## src/rtl/reg_scoreboard_pkg.sv

```systemverilog
// -----------------------------------------------------------------------------
// reg_scoreboard_pkg
// Shared CPU parameter package. Holds the architectural register-file
// geometry and the writeback tag width. The register file and the scoreboard
// both take their defaults from here so the two can never disagree.
// -----------------------------------------------------------------------------
package reg_scoreboard_pkg;

    // Number of architectural registers (register 0 is hard-wired zero).
    localparam int CPU_NUM_REG      = 32;
    // Width of a register index.
    localparam int CPU_ADDRESS_SIZE = 5;
    // Width of a writeback tag; 2**CPU_TAG_SIZE writes may be outstanding.
    localparam int CPU_TAG_SIZE     = 3;

endpackage : reg_scoreboard_pkg

```

## src/rtl/reg_scoreboard_if.sv

```systemverilog
// -----------------------------------------------------------------------------
// reg_scoreboard_if
// Issue / writeback / flush bus between the pipeline and the scoreboard.
//   master : pipeline side (drives issue request, writeback, flush)
//   slave  : scoreboard side (returns iss_ready and iss_tag)
// Signals:
//   iss_valid, iss_rs1, iss_rs2, iss_rd, iss_rd_wen : issue request
//   iss_ready, iss_tag                              : issue response
//   wb_valid, wb_rd, wb_tag                         : register-file writeback
//   flush                                           : drop all in-flight writes
// -----------------------------------------------------------------------------
interface reg_scoreboard_if
    import reg_scoreboard_pkg::*;
#(
    parameter int ADDRESS_SIZE = CPU_ADDRESS_SIZE,
    parameter int TAG_SIZE     = CPU_TAG_SIZE
) ();

    logic                    iss_valid;
    logic [ADDRESS_SIZE-1:0] iss_rs1;
    logic [ADDRESS_SIZE-1:0] iss_rs2;
    logic [ADDRESS_SIZE-1:0] iss_rd;
    logic                    iss_rd_wen;
    logic                    iss_ready;
    logic [TAG_SIZE-1:0]     iss_tag;

    logic                    wb_valid;
    logic [ADDRESS_SIZE-1:0] wb_rd;
    logic [TAG_SIZE-1:0]     wb_tag;

    logic                    flush;

    modport master (
        output iss_valid, iss_rs1, iss_rs2, iss_rd, iss_rd_wen,
        output wb_valid, wb_rd, wb_tag, flush,
        input  iss_ready, iss_tag
    );

    modport slave (
        input  iss_valid, iss_rs1, iss_rs2, iss_rd, iss_rd_wen,
        input  wb_valid, wb_rd, wb_tag, flush,
        output iss_ready, iss_tag
    );

endinterface : reg_scoreboard_if

```

## src/rtl/reg_scoreboard_popcount.sv

```systemverilog
// -----------------------------------------------------------------------------
// reg_scoreboard_popcount
// Combinational population count of a bit vector.
// Ports:
//   bits_i  [N-1:0] : vector to count
//   count_o [W-1:0] : number of ones in bits_i
// -----------------------------------------------------------------------------
module reg_scoreboard_popcount #(
    parameter int N = 32,
    parameter int W = 6
) (
    input  logic [N-1:0] bits_i,
    output logic [W-1:0] count_o
);

    always_comb begin
        // NOTE: assign a default before any conditional/loop update so every
        // path writes the output and no latch is inferred.
        count_o = '0;
        for (int i = 0; i < N; i++) begin
            count_o = count_o + W'(bits_i[i]);
        end
    end

endmodule : reg_scoreboard_popcount

```

## src/rtl/reg_scoreboard.sv

```systemverilog
// -----------------------------------------------------------------------------
// reg_scoreboard
// Register scoreboard for an in-order issue pipeline. Tracks, per register,
// whether a write is outstanding and which issue tag owns it, so that RAW
// hazards stall issue while WAW re-issues simply take over the register.
// Ports:
//   clk, rst_n  : clock, asynchronous active-low reset
//   sb          : issue / writeback / flush bus (slave side)
//   busy_cnt    : registered number of busy registers
//   inflight    : registered number of outstanding writes
//   wb_err      : registered one-cycle pulse, writeback with nothing in flight
// -----------------------------------------------------------------------------
module reg_scoreboard
    import reg_scoreboard_pkg::*;
#(
    parameter int NUM_REG      = CPU_NUM_REG,
    parameter int ADDRESS_SIZE = CPU_ADDRESS_SIZE,
    parameter int TAG_SIZE     = CPU_TAG_SIZE
) (
    input  logic                  clk,
    input  logic                  rst_n,
    reg_scoreboard_if.slave       sb,
    output logic [ADDRESS_SIZE:0] busy_cnt,
    output logic [TAG_SIZE:0]     inflight,
    output logic                  wb_err
);

    // Outstanding-write limit: one per distinct tag value.
    localparam logic [TAG_SIZE:0] INFLIGHT_MAX = {1'b1, {TAG_SIZE{1'b0}}};

    logic [NUM_REG-1:0]    busy_q,     busy_d;
    logic [TAG_SIZE-1:0]   tag_q [NUM_REG];
    logic [TAG_SIZE-1:0]   tag_d [NUM_REG];
    logic [TAG_SIZE-1:0]   tag_cnt_q,  tag_cnt_d;
    logic [TAG_SIZE:0]     inflight_q, inflight_d;
    logic                  wb_err_q,   wb_err_d;
    logic [ADDRESS_SIZE:0] busy_cnt_q, busy_cnt_d;

    logic rs1_hazard, rs2_hazard, full_stall;
    logic accept, alloc;

    // ---------------------------------------------------------------- issue
    // Hazards look only at registered busy bits: a writeback landing this
    // cycle does not bypass, the dependent instruction issues next cycle.
    assign rs1_hazard = busy_q[sb.iss_rs1] && (sb.iss_rs1 != '0);
    assign rs2_hazard = busy_q[sb.iss_rs2] && (sb.iss_rs2 != '0);
    assign full_stall = sb.iss_rd_wen && (inflight_q == INFLIGHT_MAX);

    assign sb.iss_ready = !sb.flush && !rs1_hazard && !rs2_hazard && !full_stall;
    assign sb.iss_tag   = tag_cnt_q;

    assign accept = sb.iss_valid && sb.iss_ready;
    // Writes to register 0 are discarded by the register file, so they are
    // neither tracked nor counted as in flight.
    assign alloc  = accept && sb.iss_rd_wen && (sb.iss_rd != '0);

    // ----------------------------------------------------------- next state
    always_comb begin
        busy_d     = busy_q;
        tag_d      = tag_q;
        tag_cnt_d  = tag_cnt_q;
        inflight_d = inflight_q;
        wb_err_d   = 1'b0;

        if (sb.flush) begin
            // Tag counter keeps running so post-flush tags stay distinct
            // from any late writebacks of the discarded instructions.
            busy_d     = '0;
            inflight_d = '0;
        end else begin
            if (sb.wb_valid) begin
                if (inflight_q == '0) begin
                    wb_err_d = 1'b1;
                end else begin
                    inflight_d = inflight_d - 1'b1;
                    // Only the newest writer of a register may release it;
                    // superseded (WAW) writebacks leave it busy.
                    if (busy_q[sb.wb_rd] && (tag_q[sb.wb_rd] == sb.wb_tag)) begin
                        busy_d[sb.wb_rd] = 1'b0;
                    end
                end
            end
            // Applied after the writeback so a same-register issue wins.
            if (alloc) begin
                busy_d[sb.iss_rd] = 1'b1;
                tag_d[sb.iss_rd]  = tag_cnt_q;
                tag_cnt_d         = tag_cnt_q + 1'b1;
                inflight_d        = inflight_d + 1'b1;
            end
        end

        busy_d[0] = 1'b0;
    end

    reg_scoreboard_popcount #(
        .N (NUM_REG),
        .W (ADDRESS_SIZE + 1)
    ) u_popcount (
        .bits_i  (busy_d),
        .count_o (busy_cnt_d)
    );

    // ------------------------------------------------------------ registers
    always_ff @(posedge clk or negedge rst_n) begin
        if (!rst_n) begin
            busy_q     <= '0;
            tag_cnt_q  <= '0;
            inflight_q <= '0;
            wb_err_q   <= 1'b0;
            busy_cnt_q <= '0;
            // NOTE: the tag array is reset on purpose: every tag is defined
            // as 0 after reset, not just the busy bits that qualify them.
            for (int i = 0; i < NUM_REG; i++) begin
                tag_q[i] <= '0;
            end
        end else begin
            // NOTE: sequential state uses non-blocking assignments only, so
            // every register samples the pre-edge values of the others.
            busy_q     <= busy_d;
            tag_q      <= tag_d;
            tag_cnt_q  <= tag_cnt_d;
            inflight_q <= inflight_d;
            wb_err_q   <= wb_err_d;
            busy_cnt_q <= busy_cnt_d;
        end
    end

    assign busy_cnt = busy_cnt_q;
    assign inflight = inflight_q;
    assign wb_err   = wb_err_q;

endmodule : reg_scoreboard
```

## src/flat_wrapper.sv

```systemverilog
// flat-port wrapper written by rule: the top's interface ports become plain ports
module reg_scoreboard_flat import reg_scoreboard_pkg::*;
#(
    parameter int NUM_REG      = CPU_NUM_REG,
    parameter int ADDRESS_SIZE = CPU_ADDRESS_SIZE,
    parameter int TAG_SIZE     = CPU_TAG_SIZE
)
  (clk, rst_n, busy_cnt, inflight, wb_err, sb_iss_valid, sb_iss_rs1, sb_iss_rs2, sb_iss_rd, sb_iss_rd_wen, sb_wb_valid, sb_wb_rd, sb_wb_tag, sb_flush, sb_iss_ready, sb_iss_tag);
  reg_scoreboard_if #(.ADDRESS_SIZE(ADDRESS_SIZE), .TAG_SIZE(TAG_SIZE)) sb_i ();
  input  logic clk;
  input  logic rst_n;
  output logic [ADDRESS_SIZE:0] busy_cnt;
  output logic [TAG_SIZE:0] inflight;
  output logic wb_err;
  input wire logic [$bits(sb_i.iss_valid)-1:0] sb_iss_valid;
  input wire logic [$bits(sb_i.iss_rs1)-1:0] sb_iss_rs1;
  input wire logic [$bits(sb_i.iss_rs2)-1:0] sb_iss_rs2;
  input wire logic [$bits(sb_i.iss_rd)-1:0] sb_iss_rd;
  input wire logic [$bits(sb_i.iss_rd_wen)-1:0] sb_iss_rd_wen;
  input wire logic [$bits(sb_i.wb_valid)-1:0] sb_wb_valid;
  input wire logic [$bits(sb_i.wb_rd)-1:0] sb_wb_rd;
  input wire logic [$bits(sb_i.wb_tag)-1:0] sb_wb_tag;
  input wire logic [$bits(sb_i.flush)-1:0] sb_flush;
  output wire logic [$bits(sb_i.iss_ready)-1:0] sb_iss_ready;
  output wire logic [$bits(sb_i.iss_tag)-1:0] sb_iss_tag;
  assign sb_i.iss_valid = sb_iss_valid;
  assign sb_i.iss_rs1 = sb_iss_rs1;
  assign sb_i.iss_rs2 = sb_iss_rs2;
  assign sb_i.iss_rd = sb_iss_rd;
  assign sb_i.iss_rd_wen = sb_iss_rd_wen;
  assign sb_i.wb_valid = sb_wb_valid;
  assign sb_i.wb_rd = sb_wb_rd;
  assign sb_i.wb_tag = sb_wb_tag;
  assign sb_i.flush = sb_flush;
  assign sb_iss_ready = sb_i.iss_ready;
  assign sb_iss_tag = sb_i.iss_tag;
  reg_scoreboard #(.NUM_REG(NUM_REG), .ADDRESS_SIZE(ADDRESS_SIZE), .TAG_SIZE(TAG_SIZE)) u_core (.clk(clk), .rst_n(rst_n), .sb(sb_i), .busy_cnt(busy_cnt), .inflight(inflight), .wb_err(wb_err));
endmodule
```

## config.mk

```make
export PLATFORM = asap7
export DESIGN_NAME = reg_scoreboard_flat
export DESIGN_NICKNAME = d
export VERILOG_FILES = /design/src/rtl/reg_scoreboard_pkg.sv /design/src/rtl/reg_scoreboard_if.sv /design/src/rtl/reg_scoreboard_popcount.sv /design/src/rtl/reg_scoreboard.sv /design/src/flat_wrapper.sv
export SDC_FILE = /design/constraint.sdc
export NUM_CORES = 1
export LEC_CHECK = 0
export ABC_AREA = 1
export BUFFER_PORTS_ARGS = -buffer_cell BUFx2_ASAP7_75t_R
export CAP_MARGIN = 40
export CORE_ASPECT_RATIO = 1.75
export CORE_MARGIN = 1.2
export CORE_UTILIZATION = 35
export CORNER = TC
export CTS_CLUSTER_SIZE = 10
export DETAILED_ROUTE_END_ITERATION = 12
export PLACE_DENSITY = 0.5
export RECOVER_POWER = 50
export SYNTH_ARGS = -nofsm -noshare
export SYNTH_HDL_FRONTEND = slang
export SYNTH_SLANG_ARGS = --single-unit
```

## constraint.sdc

```tcl
# times in ps, capacitances in fF
create_clock -name clk -period 2830 [get_ports clk]
set_input_delay 566 -clock clk [delete_from_list [all_inputs] [get_ports clk]]
set_output_delay 566 -clock clk [all_outputs]
set_load 3 [all_outputs]
```

==> results of run 1 <==
cell usage in the layout (no fill, tap or decap), drive strengths merged, types with 22 or more instances in the layout:
cell / count
OAI21: 138
TIEHI: 137
INV: 184
NAND2: 189
AO21: 51
DFFASRHQN: 137
AND3: 22
NOR2: 105
OA21: 22
FA: 24
AO22: 38
BUF: 71
AOI21: 25
flip-flops by register name, summed over array words and instances (netlist names):
register and flops:
u_core.busy_cnt 5, u_core.wb_err 1, u_core.tag_q 93, u_core.inflight 4, u_core.busy_q 31, u_core.sb.iss_tag 3
cell families (layout without fill, tap and decap cells):
family	after synthesis	after routing	synth area share (%)
other	2	138	0.0624
buffers and inverters	221	255	8.92
adders and majority gates	24	24	3.50
DFF	137	137	37.1
AOI/OAI and AO/OA	303	303	25.0
and+or+nand+nor	360	360	24.2
xor gates and xnor gates	11	11	1.26
through the flow:
step           setup WS (ps)  std cells  util (%)  power (mW)  hold slack, ps
6_report                1255       1422      40.0       0.153            67.5
4_1_cts                 1266       1422      40.1       0.155            68.0
5_1_grt                 1217       1422      40.0       0.158            68.1
3_5_place_dp            1189       1390      38.2      0.0772            68.3
3_3_place_gp            1192       1390      38.2      0.0772            68.0
2_1_floorplan           1410       1194         -      0.0710            57.1
area by class of cell:
| cell class | count | area (um2) |
|---|---|---|
| clock inverters | 8 | 0.700 |
| tie cells | 138 | 6.04 |
| inverters | 176 | 8.00 |
| multi-input cells | 698 | 75.6 |
| well taps | 194 | 5.66 |
| flip-flops and latches | 137 | 51.9 |
| clock buffers | 24 | 6.56 |
| repair buffers | 47 | 3.47 |
| fillers | 2086 | 237 |
synthesized netlist by cell type, types with 21 or more instances:
| cell | n | area [um2] |
|---|---|---|
| NAND2x1 | 174 | 15.2 |
| INVx1 | 165 | 7.22 |
| OAI21x1 | 138 | 16.1 |
| DFFASRHQNx1 | 137 | 51.9 |
| NOR2x1 | 104 | 9.10 |
| AO21x1 | 50 | 4.37 |
| AO22x1 | 38 | 4.99 |
| BUFx2 | 28 | 2.04 |
| AOI21x1 | 25 | 2.92 |
| FAx1 | 24 | 4.90 |
| AND3x1 | 22 | 1.92 |
| OA21x2 | 22 | 2.25 |
| OAI22x1 | 21 | 3.06 |
metal layers:
layer  GRT usage (%)  share of wire [%]
M7                 0                  0
M6                 0                  0
M5              2.14                2.1
M4              1.43                3.7
M3              21.8                 60
M2              17.3                 34
power by group through the flow:
stage	registers [mW]	logic (mW)	clock network, mW
after global routing	0.0435	0.0346	0.0800
after global placement	0.0441	0.0331	0
final	0.0433	0.0328	0.0771
after CTS	0.0433	0.0332	0.0782
after detailed placement	0.0441	0.0331	0
after floorplan	0.0434	0.0276	0
path summary, 6_finish.rpt:
kind                             startpoint                  to  slack (ps)  cells after the start
min                        u_core.tag_q[46]    u_core.tag_q[46]          67                      1
max in group asynchronous             rst_n    u_core.tag_q[48]        2027                      2
min in group asynchronous             rst_n    u_core.tag_q[87]         534                      1
max                             sb_wb_rd[0]  u_core.busy_cnt[3]        1255                     29
min reg2reg                u_core.tag_q[46]    u_core.tag_q[46]          67                      1
max reg2reg                u_core.busy_q[8]  u_core.busy_cnt[3]        1835                     29
==> results.sh, run 1 <==
export IMPL_finClkSkew_ps=11.4
export IMPL_ys_seq_area_share_pct=37.1
export IMPL_grt_pass1_vias=8702
export IMPL_drt_m2_wl_mm=1.26
export IMPL_grt_pass1_wl_mm=5.36
export IMPL_tightest_slew_ps=427
export IMPL_p_switching_uw=54.1
export IMPL_setup_tns_ps=0
export IMPL_ys_warn_count=1
export IMPL_cts_tree="built"
export IMPL_cts_sink_count=137
export IMPL_drv_cap=0
export IMPL_syn_area_per_cell_um2=0.132
export IMPL_seq_power_share_pct=28.3
export IMPL_dieArea_um2=506
export IMPL_num_antenna_cells=0
export IMPL_die_h_um=28.9
export IMPL_syn_area_um2=140
export IMPL_maxSlewViolCount=81
export IMPL_core_um2=395
export IMPL_placed_area_um2=151
export IMPL_place_detailed_hpwl_mm=2.85
export IMPL_async_reset_ff_share_pct=100
export IMPL_drive_gt1_share_pct=13.0
export IMPL_gp_congestion=0.622
export IMPL_p_leak_nw=116
export IMPL_clk_insertion_delay_late_ps=84
export IMPL_peakVddDrop_uv=435
export IMPL_critPathLaunchType="primary input"
export IMPL_swShare_pct=35.3
export IMPL_wl_per_cell_um=2.57
export IMPL_initial_core_util_pct=35.5
export IMPL_slew_headroom_pct=-33.6
export IMPL_clk_pin_slew_worst_paths_ps=13
export IMPL_grt_max_degree=81
export IMPL_critical_path_class="primary input to flip-flop"
export IMPL_cp_top_family="adder cells"
export IMPL_gr_total_overflow=0
export IMPL_status="complete, but fails checks"
export IMPL_cts_repair_resized=0
export IMPL_yosys_most_used_dff="DFFASRHQNx1"
export IMPL_numCtsBuffers=17
export IMPL_worst_path_max_fanout=31
export IMPL_ctsRootBufferMaster="BUFx8"
export IMPL_avgViaCountPerCell=6.63
export IMPL_critPathBufInv=9
export IMPL_synth_seq_cells=137
export IMPL_final_hold_violation_count=0
export IMPL_portBuffers=42
export IMPL_rsz0062_at_grt="false"
export IMPL_m3_length_mm=2.19
export IMPL_required_ps=2884
export IMPL_postRouteWirelength_mm=3.66
export IMPL_die_x_um=17.5
export IMPL_grt_util_all_layers_pct=8.94
export IMPL_timing_final_crit_share_pct=55.7
export IMPL_fin_area_um2=158
export IMPL_comb_power_share_pct=21.4
export IMPL_end_kind="flip-flop"
export IMPL_violations="slew limit"
export IMPL_synthCells=1058
export IMPL_setup_violations=0
export IMPL_syn2layout_area_growth_pct=12.7
export IMPL_power_density_nw_per_um2=970
export IMPL_vias=9433
export IMPL_clkPwrFrac_pct=50.3
export IMPL_slowest_delay_ps=105
export IMPL_finalNetCount=1268
export IMPL_layout_min_cycle_time_ps=1575
export IMPL_firstDrtPassIters=4
export IMPL_max_freq_ghz=0.635
export IMPL_wl_m4_um=136
export IMPL_arrival_ps=1629
export IMPL_hold_buffers=0
export IMPL_hold_path_class="flip-flop to flip-flop"
export IMPL_drtIter0Drc=162
export IMPL_ios=44
export IMPL_ant_nets=0
export IMPL_clk_path_buf_depth=2
export IMPL_drcViolationCount=0
export IMPL_placementRows=97
export IMPL_cts_setup_buffers=0
export IMPL_synth_distinct_cells=39
export IMPL_intPower_uw=99.0
export IMPL_htreeDepth=4
export IMPL_slowest_stage="INVx1"
export IMPL_crit_top_cell="FAx1"
(Power assumes the default switching activity.)
==> run 2: changes to the inputs <==
--- a/config.mk
+++ b/config.mk
@@ -14,7 +14,7 @@
 export CORNER = TC
 export CTS_CLUSTER_SIZE = 10
 export DETAILED_ROUTE_END_ITERATION = 12
-export PLACE_DENSITY = 0.5
+export PLACE_DENSITY = 0.52
 export RECOVER_POWER = 50
 export SYNTH_ARGS = -nofsm -noshare
 export SYNTH_HDL_FRONTEND = slang
==> constraint.sdc (replaced) <==
# times in ps, capacitances in fF
create_clock -name clk -period 1270 [get_ports clk]
set_input_delay 254 -clock clk [delete_from_list [all_inputs] [get_ports clk]]
set_output_delay 254 -clock clk [all_outputs]
set_load 3 [all_outputs]
==> results.sh, run 2 (synthesis gave the netlist of run 1 again) <==
export IMPL_drcViolationCount=0
export IMPL_max_freq_ghz=0.866
export IMPL_dieArea_um2=506
export IMPL_grt_pass1_vias=8623
export IMPL_finalNetCount=1286
export IMPL_regMostFlops="u_core.tag_q"
export IMPL_critical_path_class="primary input to flip-flop"
export IMPL_p_leak_nw=118
export IMPL_final_hold_violation_count=0
export IMPL_clk_insertion_delay_late_ps=82
export IMPL_required_ps=1326
export IMPL_cts_tree="built"
export IMPL_layout_min_cycle_time_ps=1155
export IMPL_layout_commonest_cell="NAND2x1"
export IMPL_peakVddDrop_uv=1020
export IMPL_wl_m4_um=173
export IMPL_crit_top_cell="FAx1"
export IMPL_core_um2=395
export IMPL_firstDrtPassIters=4
export IMPL_placementRows=97
export IMPL_intPower_uw=215
export IMPL_ant_nets=0
export IMPL_die_x_um=17.5
export IMPL_slowest_delay_ps=57
export IMPL_whs_path_depth=1
export IMPL_status="complete, but fails checks"
export IMPL_htreeDepth=4
export IMPL_gr_total_overflow=0
export IMPL_holdWs_ps=58.6
export IMPL_p_switching_uw=121
export IMPL_drv_cap=0
export IMPL_slew_headroom_pct=-32.6
export IMPL_ctsRootBufferMaster="BUFx8"
export IMPL_clk_path_buf_depth=2
export IMPL_avgViaCountPerCell=6.66
export IMPL_grt_util_all_layers_pct=8.87
export IMPL_setup_tns_ps=0
export IMPL_finClkSkew_ps=8.44
export IMPL_final_cell_mix="174 x NAND2x1, 165 x INVx1, 138 x OAI21x1"
export IMPL_arrival_ps=1211
export IMPL_rsz0062_at_grt="false"
export IMPL_power_density_nw_per_um2=2110
export IMPL_comb_power_share_pct=21.7
export IMPL_drive_gt1_share_pct=14.3
export IMPL_m3_length_mm=2.18
export IMPL_fin_util_pct=40.4
export IMPL_die_h_um=28.9
export IMPL_tightest_slew_ps=424
export IMPL_largest_reg_flops=93
export IMPL_reg2reg_depth=29
export IMPL_numCtsBuffers=17
export IMPL_grt_max_degree=84
export IMPL_portBuffers=42
export IMPL_cts_sink_count=137
export IMPL_violations="slew limit"
export IMPL_timing_final_crit_share_pct=91.0
export IMPL_setup_violations=0
export IMPL_clkPwrFrac_pct=49.3
export IMPL_hold_buffers=0
export IMPL_drt_m2_wl_mm=1.22
export IMPL_syn2layout_area_growth_pct=13.7
export IMPL_num_antenna_cells=0
export IMPL_ios=44
export IMPL_swShare_pct=36.0
export IMPL_clk_pin_slew_worst_paths_ps=13
export IMPL_postRouteWirelength_mm=3.65
export IMPL_place_detailed_hpwl_mm=2.85
export IMPL_seq_power_share_pct=29.0
export IMPL_drtIter0Drc=193
export IMPL_wl_per_cell_um=2.53
export IMPL_worst_path_max_fanout=25
export IMPL_vias=9586
export IMPL_layout_cells_non_filler=1440
export IMPL_gp_congestion=0.575
export IMPL_initial_core_util_pct=35.5
export IMPL_maxSlewViolCount=84
export IMPL_slowest_stage="FAx1"
export IMPL_hold_path_class="flip-flop to flip-flop"
export IMPL_grt_pass1_wl_mm=5.34
export IMPL_dpl_cell_count=1407
export IMPL_cts_setup_buffers=0
export IMPL_critPathLaunchType="primary input"
export IMPL_cts_repair_resized=0
export IMPL_end_kind="flip-flop"
## run 2: cell types whose count changed in the layout (fill, tap and decap cells not counted), moves of 2 or more
cell | before | now
INVx3 | 4 | 8
BUFx3 | 3 | 18
BUFx6f | 0 | 2
BUFx2 | 44 | 46
INVx4 | 4 | 2
BUFx8 | 7 | 4
## run 2: final timing paths
path	start	slack [ps]	to
setup reg to reg	u_core.busy_q[9]	300	u_core.busy_cnt[3]
hold reg to reg	u_core.tag_q[51]	59	u_core.tag_q[51]
min in group asynchronous	rst_n	249	u_core.sb.iss_tag[2]
setup / recovery	sb_wb_rd[1]	115	u_core.busy_cnt[3]
hold / removal	u_core.tag_q[51]	59	u_core.tag_q[51]
max in group asynchronous	rst_n	742	u_core.tag_q[28]
## run 2: area by class of cell
class                      count  area (um2)
timing repair buffer          65        5.15
fill                        2031         235
inverter                     176        8.00
multi-input combinational    698        75.6
sequential                   137        51.9
clock buffer                  22        6.11
clock inverter                10       0.802
tap                          194        5.66
tie                          138        6.04
## run 2: power by group through the flow
stage | Clock (mW) | Combinational, mW | Sequential (mW)
2_1_floorplan | 0 | 0.0615 | 0.0966
3_3_place_gp | 0 | 0.0738 | 0.0993
3_5_place_dp | 0 | 0.0737 | 0.0994
4_1_cts | 0.168 | 0.0739 | 0.0977
5_1_grt | 0.172 | 0.0772 | 0.0979
6_report | 0.165 | 0.0729 | 0.0974
## run 2: worst max-delay path, delay by kind of cell
| kind | cells | cell delay, ps |
|---|---|---|
| buffers and inverters | 11 | 253 |
| AOI/OAI and AO/OA | 3 | 75 |
| adders and majority gates | 9 | 383 |
| and+or+nand+nor | 6 | 151 |
| xor gates and xnor gates | 2 | 79 |
## run 2: metrics by stage
stage / setup WS, ps / area (um2) / power (mW)
floorplan: 162 / 146 / 0.158
global placement: 46.3 / 152 / 0.173
detailed placement: 43.2 / 152 / 0.173
CTS: 119 / 159 / 0.339
global route: 72.2 / 159 / 0.347
finish: 115 / 159 / 0.336
## run 2: layer usage
metal	GRT usage [%]	up-vias	part of all wire (%)
M5	1.87	0	2.0
M6	0	0	0
M3	21.5	367	60
M1	-	3549	-
M2	17.3	5622	33
M7	0	-	0
M4	1.69	48	4.7
==> run 3: changes to the inputs <==
--- a/config.mk
+++ b/config.mk
@@ -8,7 +8,6 @@
 export ABC_AREA = 1
 export BUFFER_PORTS_ARGS = -buffer_cell BUFx2_ASAP7_75t_R
 export CAP_MARGIN = 40
-export CORE_ASPECT_RATIO = 1.75
 export CORE_MARGIN = 1.2
 export CORE_UTILIZATION = 35
 export CORNER = TC
==> constraint.sdc (replaced) <==
# times in ps, capacitances in fF
create_clock -name clk -period 1270 [get_ports clk]
set_input_delay 317.5 -clock clk [delete_from_list [all_inputs] [get_ports clk]]
set_output_delay 317.5 -clock clk [all_outputs]
set_load 3 [all_outputs]
==> results.sh, run 3 (synthesis gave the netlist of run 1 again) <==
export IMPL_grt_util_all_layers_pct=8.50
export IMPL_num_antenna_cells=0
export IMPL_power_uw=299
export IMPL_portBuffers=42
export IMPL_layout_min_cycle_time_ps=1191
export IMPL_final_cell_mix="174 x NAND2x1, 165 x INVx1, 138 x OAI21x1"
export IMPL_initial_core_util_pct=35.7
export IMPL_setup_violations=0
export IMPL_end_kind="flip-flop"
export IMPL_ctsRootBufferMaster="BUFx4"
export IMPL_regToRegStartpoint="u_core.busy_q[8]"
export IMPL_core_um2=393
export IMPL_slowest_delay_ps=73
export IMPL_fin_area_um2=157
export IMPL_holdWs_ps=58.3
export IMPL_r2r_end="u_core.busy_cnt[3]"
export IMPL_grt_pass1_wl_mm=5.23
export IMPL_seqCellArea_um2=51.9
export IMPL_whs_path_depth=1
export IMPL_hold_path_class="flip-flop to flip-flop"
export IMPL_fillers=2052
export IMPL_ios=44
export IMPL_hold_buffers=0
export IMPL_firstDrtPassIters=4
export IMPL_tightest_slew_ps=238
export IMPL_drcViolationCount=0
export IMPL_p_leak_nw=117
export IMPL_status="complete, no violations"
export IMPL_slew_headroom_pct=25.6
export IMPL_gr_total_overflow=0
export IMPL_cts_repair_resized=0
export IMPL_cts_sink_count=137
export IMPL_placementRows=73
export IMPL_max_freq_ghz=0.840
export IMPL_vias=9684
export IMPL_final_hold_violation_count=0
export IMPL_rrSetupSlack_ps=295
export IMPL_timing_final_crit_share_pct=93.8
export IMPL_place_detailed_hpwl_mm=2.72
export IMPL_critPathLaunchType="primary input"
export IMPL_cts_tree="built"
export IMPL_worstHoldEndpoint="u_core.tag_q[53]"
export IMPL_placed_area_um2=152
export IMPL_die_x_um=22.4
export IMPL_layout_commonest_cell="NAND2x1"
export IMPL_grt_max_degree=79
export IMPL_worst_path_max_fanout=19
export IMPL_reg2reg_depth=29
export IMPL_crit_top_cell="FAx1"
export IMPL_drv_cap=0
export IMPL_fin_ws_ps=79.2
export IMPL_slowest_stage="FAx1"
export IMPL_postRouteWirelength_mm=3.50
export IMPL_dieArea_um2=502
export IMPL_regMostFlops="u_core.tag_q"
export IMPL_clk_insertion_delay_late_ps=88
export IMPL_critical_path_class="primary input to flip-flop"
export IMPL_drtIter0Drc=183
export IMPL_maxSlewViolCount=0
export IMPL_rsz0062_at_grt="false"
export IMPL_finalNetCount=1298
export IMPL_grt_pass1_vias=8578
export IMPL_multi_input_area_um2=75.6
export IMPL_m3_length_mm=1.81
export IMPL_largest_reg_flops=93
export IMPL_drive_gt1_share_pct=15.1
export IMPL_drt_m2_wl_mm=1.44
export IMPL_finClkSkew_ps=6.80
export IMPL_numCtsBuffers=17
export IMPL_htreeDepth=4
export IMPL_required_ps=1331
export IMPL_gp_congestion=0.568
export IMPL_power_density_nw_per_um2=1900
export IMPL_die_h_um=22.4
export IMPL_clk_path_buf_depth=2
export IMPL_arrival_ps=1252
export IMPL_clk_pin_slew_worst_paths_ps=15
export IMPL_wl_m4_um=183
export IMPL_wl_per_cell_um=2.49
export IMPL_cts_setup_buffers=0
export IMPL_setup_tns_ps=0
export IMPL_avgViaCountPerCell=6.90
export IMPL_syn2layout_area_growth_pct=12.2
export IMPL_dp_worst_setup_slack_ps=2.69
export IMPL_peakVddDrop_uv=756
export IMPL_ant_nets=0
export IMPL_hp_start="u_core.tag_q[53]"
==> run 3: worst max-delay path by stage <==
stage / startpoint / slack (ps) / cells after the start / end
final: sb_wb_rd[1] / 79 / 30 / u_core.busy_cnt[3]
after global routing: sb_wb_rd[1] / 50 / 30 / u_core.busy_cnt[3]
after CTS: sb_wb_rd[1] / 89 / 30 / u_core.busy_cnt[3]
after detailed placement: sb_wb_rd[1] / 3 / 30 / u_core.busy_cnt[3]
after global placement: sb_wb_rd[1] / 10 / 30 / u_core.busy_cnt[3]
after floorplan: sb_wb_rd[0] / 98 / 31 / u_core.busy_cnt[3]
==> run 3: per-layer routing <==
layer  global-route usage, %  up-vias  share of wire [%]
M7                         0        -                  0
M5                      1.82        0                1.9
M6                         0        0                  0
M4                      1.45       42                5.2
M3                      17.9      399                 52
M2                      20.1     5671                 41
M1                         -     3572                  -
==> run 3: cell type report <==
cell class                      count  share of cell area [%]
Multi-Input combinational cell    698                    48.1
Sequential cell                   137                    33.0
Inverter                          176                    5.09
Timing Repair Buffer               77                    3.97
Tie cell                          138                    3.84
Clock buffer                       24                    2.83
Tap cell                          146                    2.71
Clock inverter                      8                   0.454
==> run 3: power by group <==
group	total (mW)	switching, mW	internal (mW)	leakage, nW
clock	0.129	0.0545	0.0740	7.34
combinational	0.0749	0.0554	0.0194	89.0
sequential	0.0954	0.00397	0.0915	20.8
==> run 3: critical path: cells and delay by family <==
kind                     cells  cell delay (ps)
AO/OA/AOI/OAI                3               77
XOR/XNOR                     2               79
adder cells (fa/ha/maj)      9              408
buffers and inverters       10              209
AND/OR/NAND/NOR              6              150
==> run 3: metrics by stage <==
stage | utilization, % | cells
finish | 40.0 | 1404
global route | 40.0 | 1404
CTS | 40.1 | 1403
detailed placement | 38.8 | 1371
global placement | 38.7 | 1370
floorplan | - | 1194
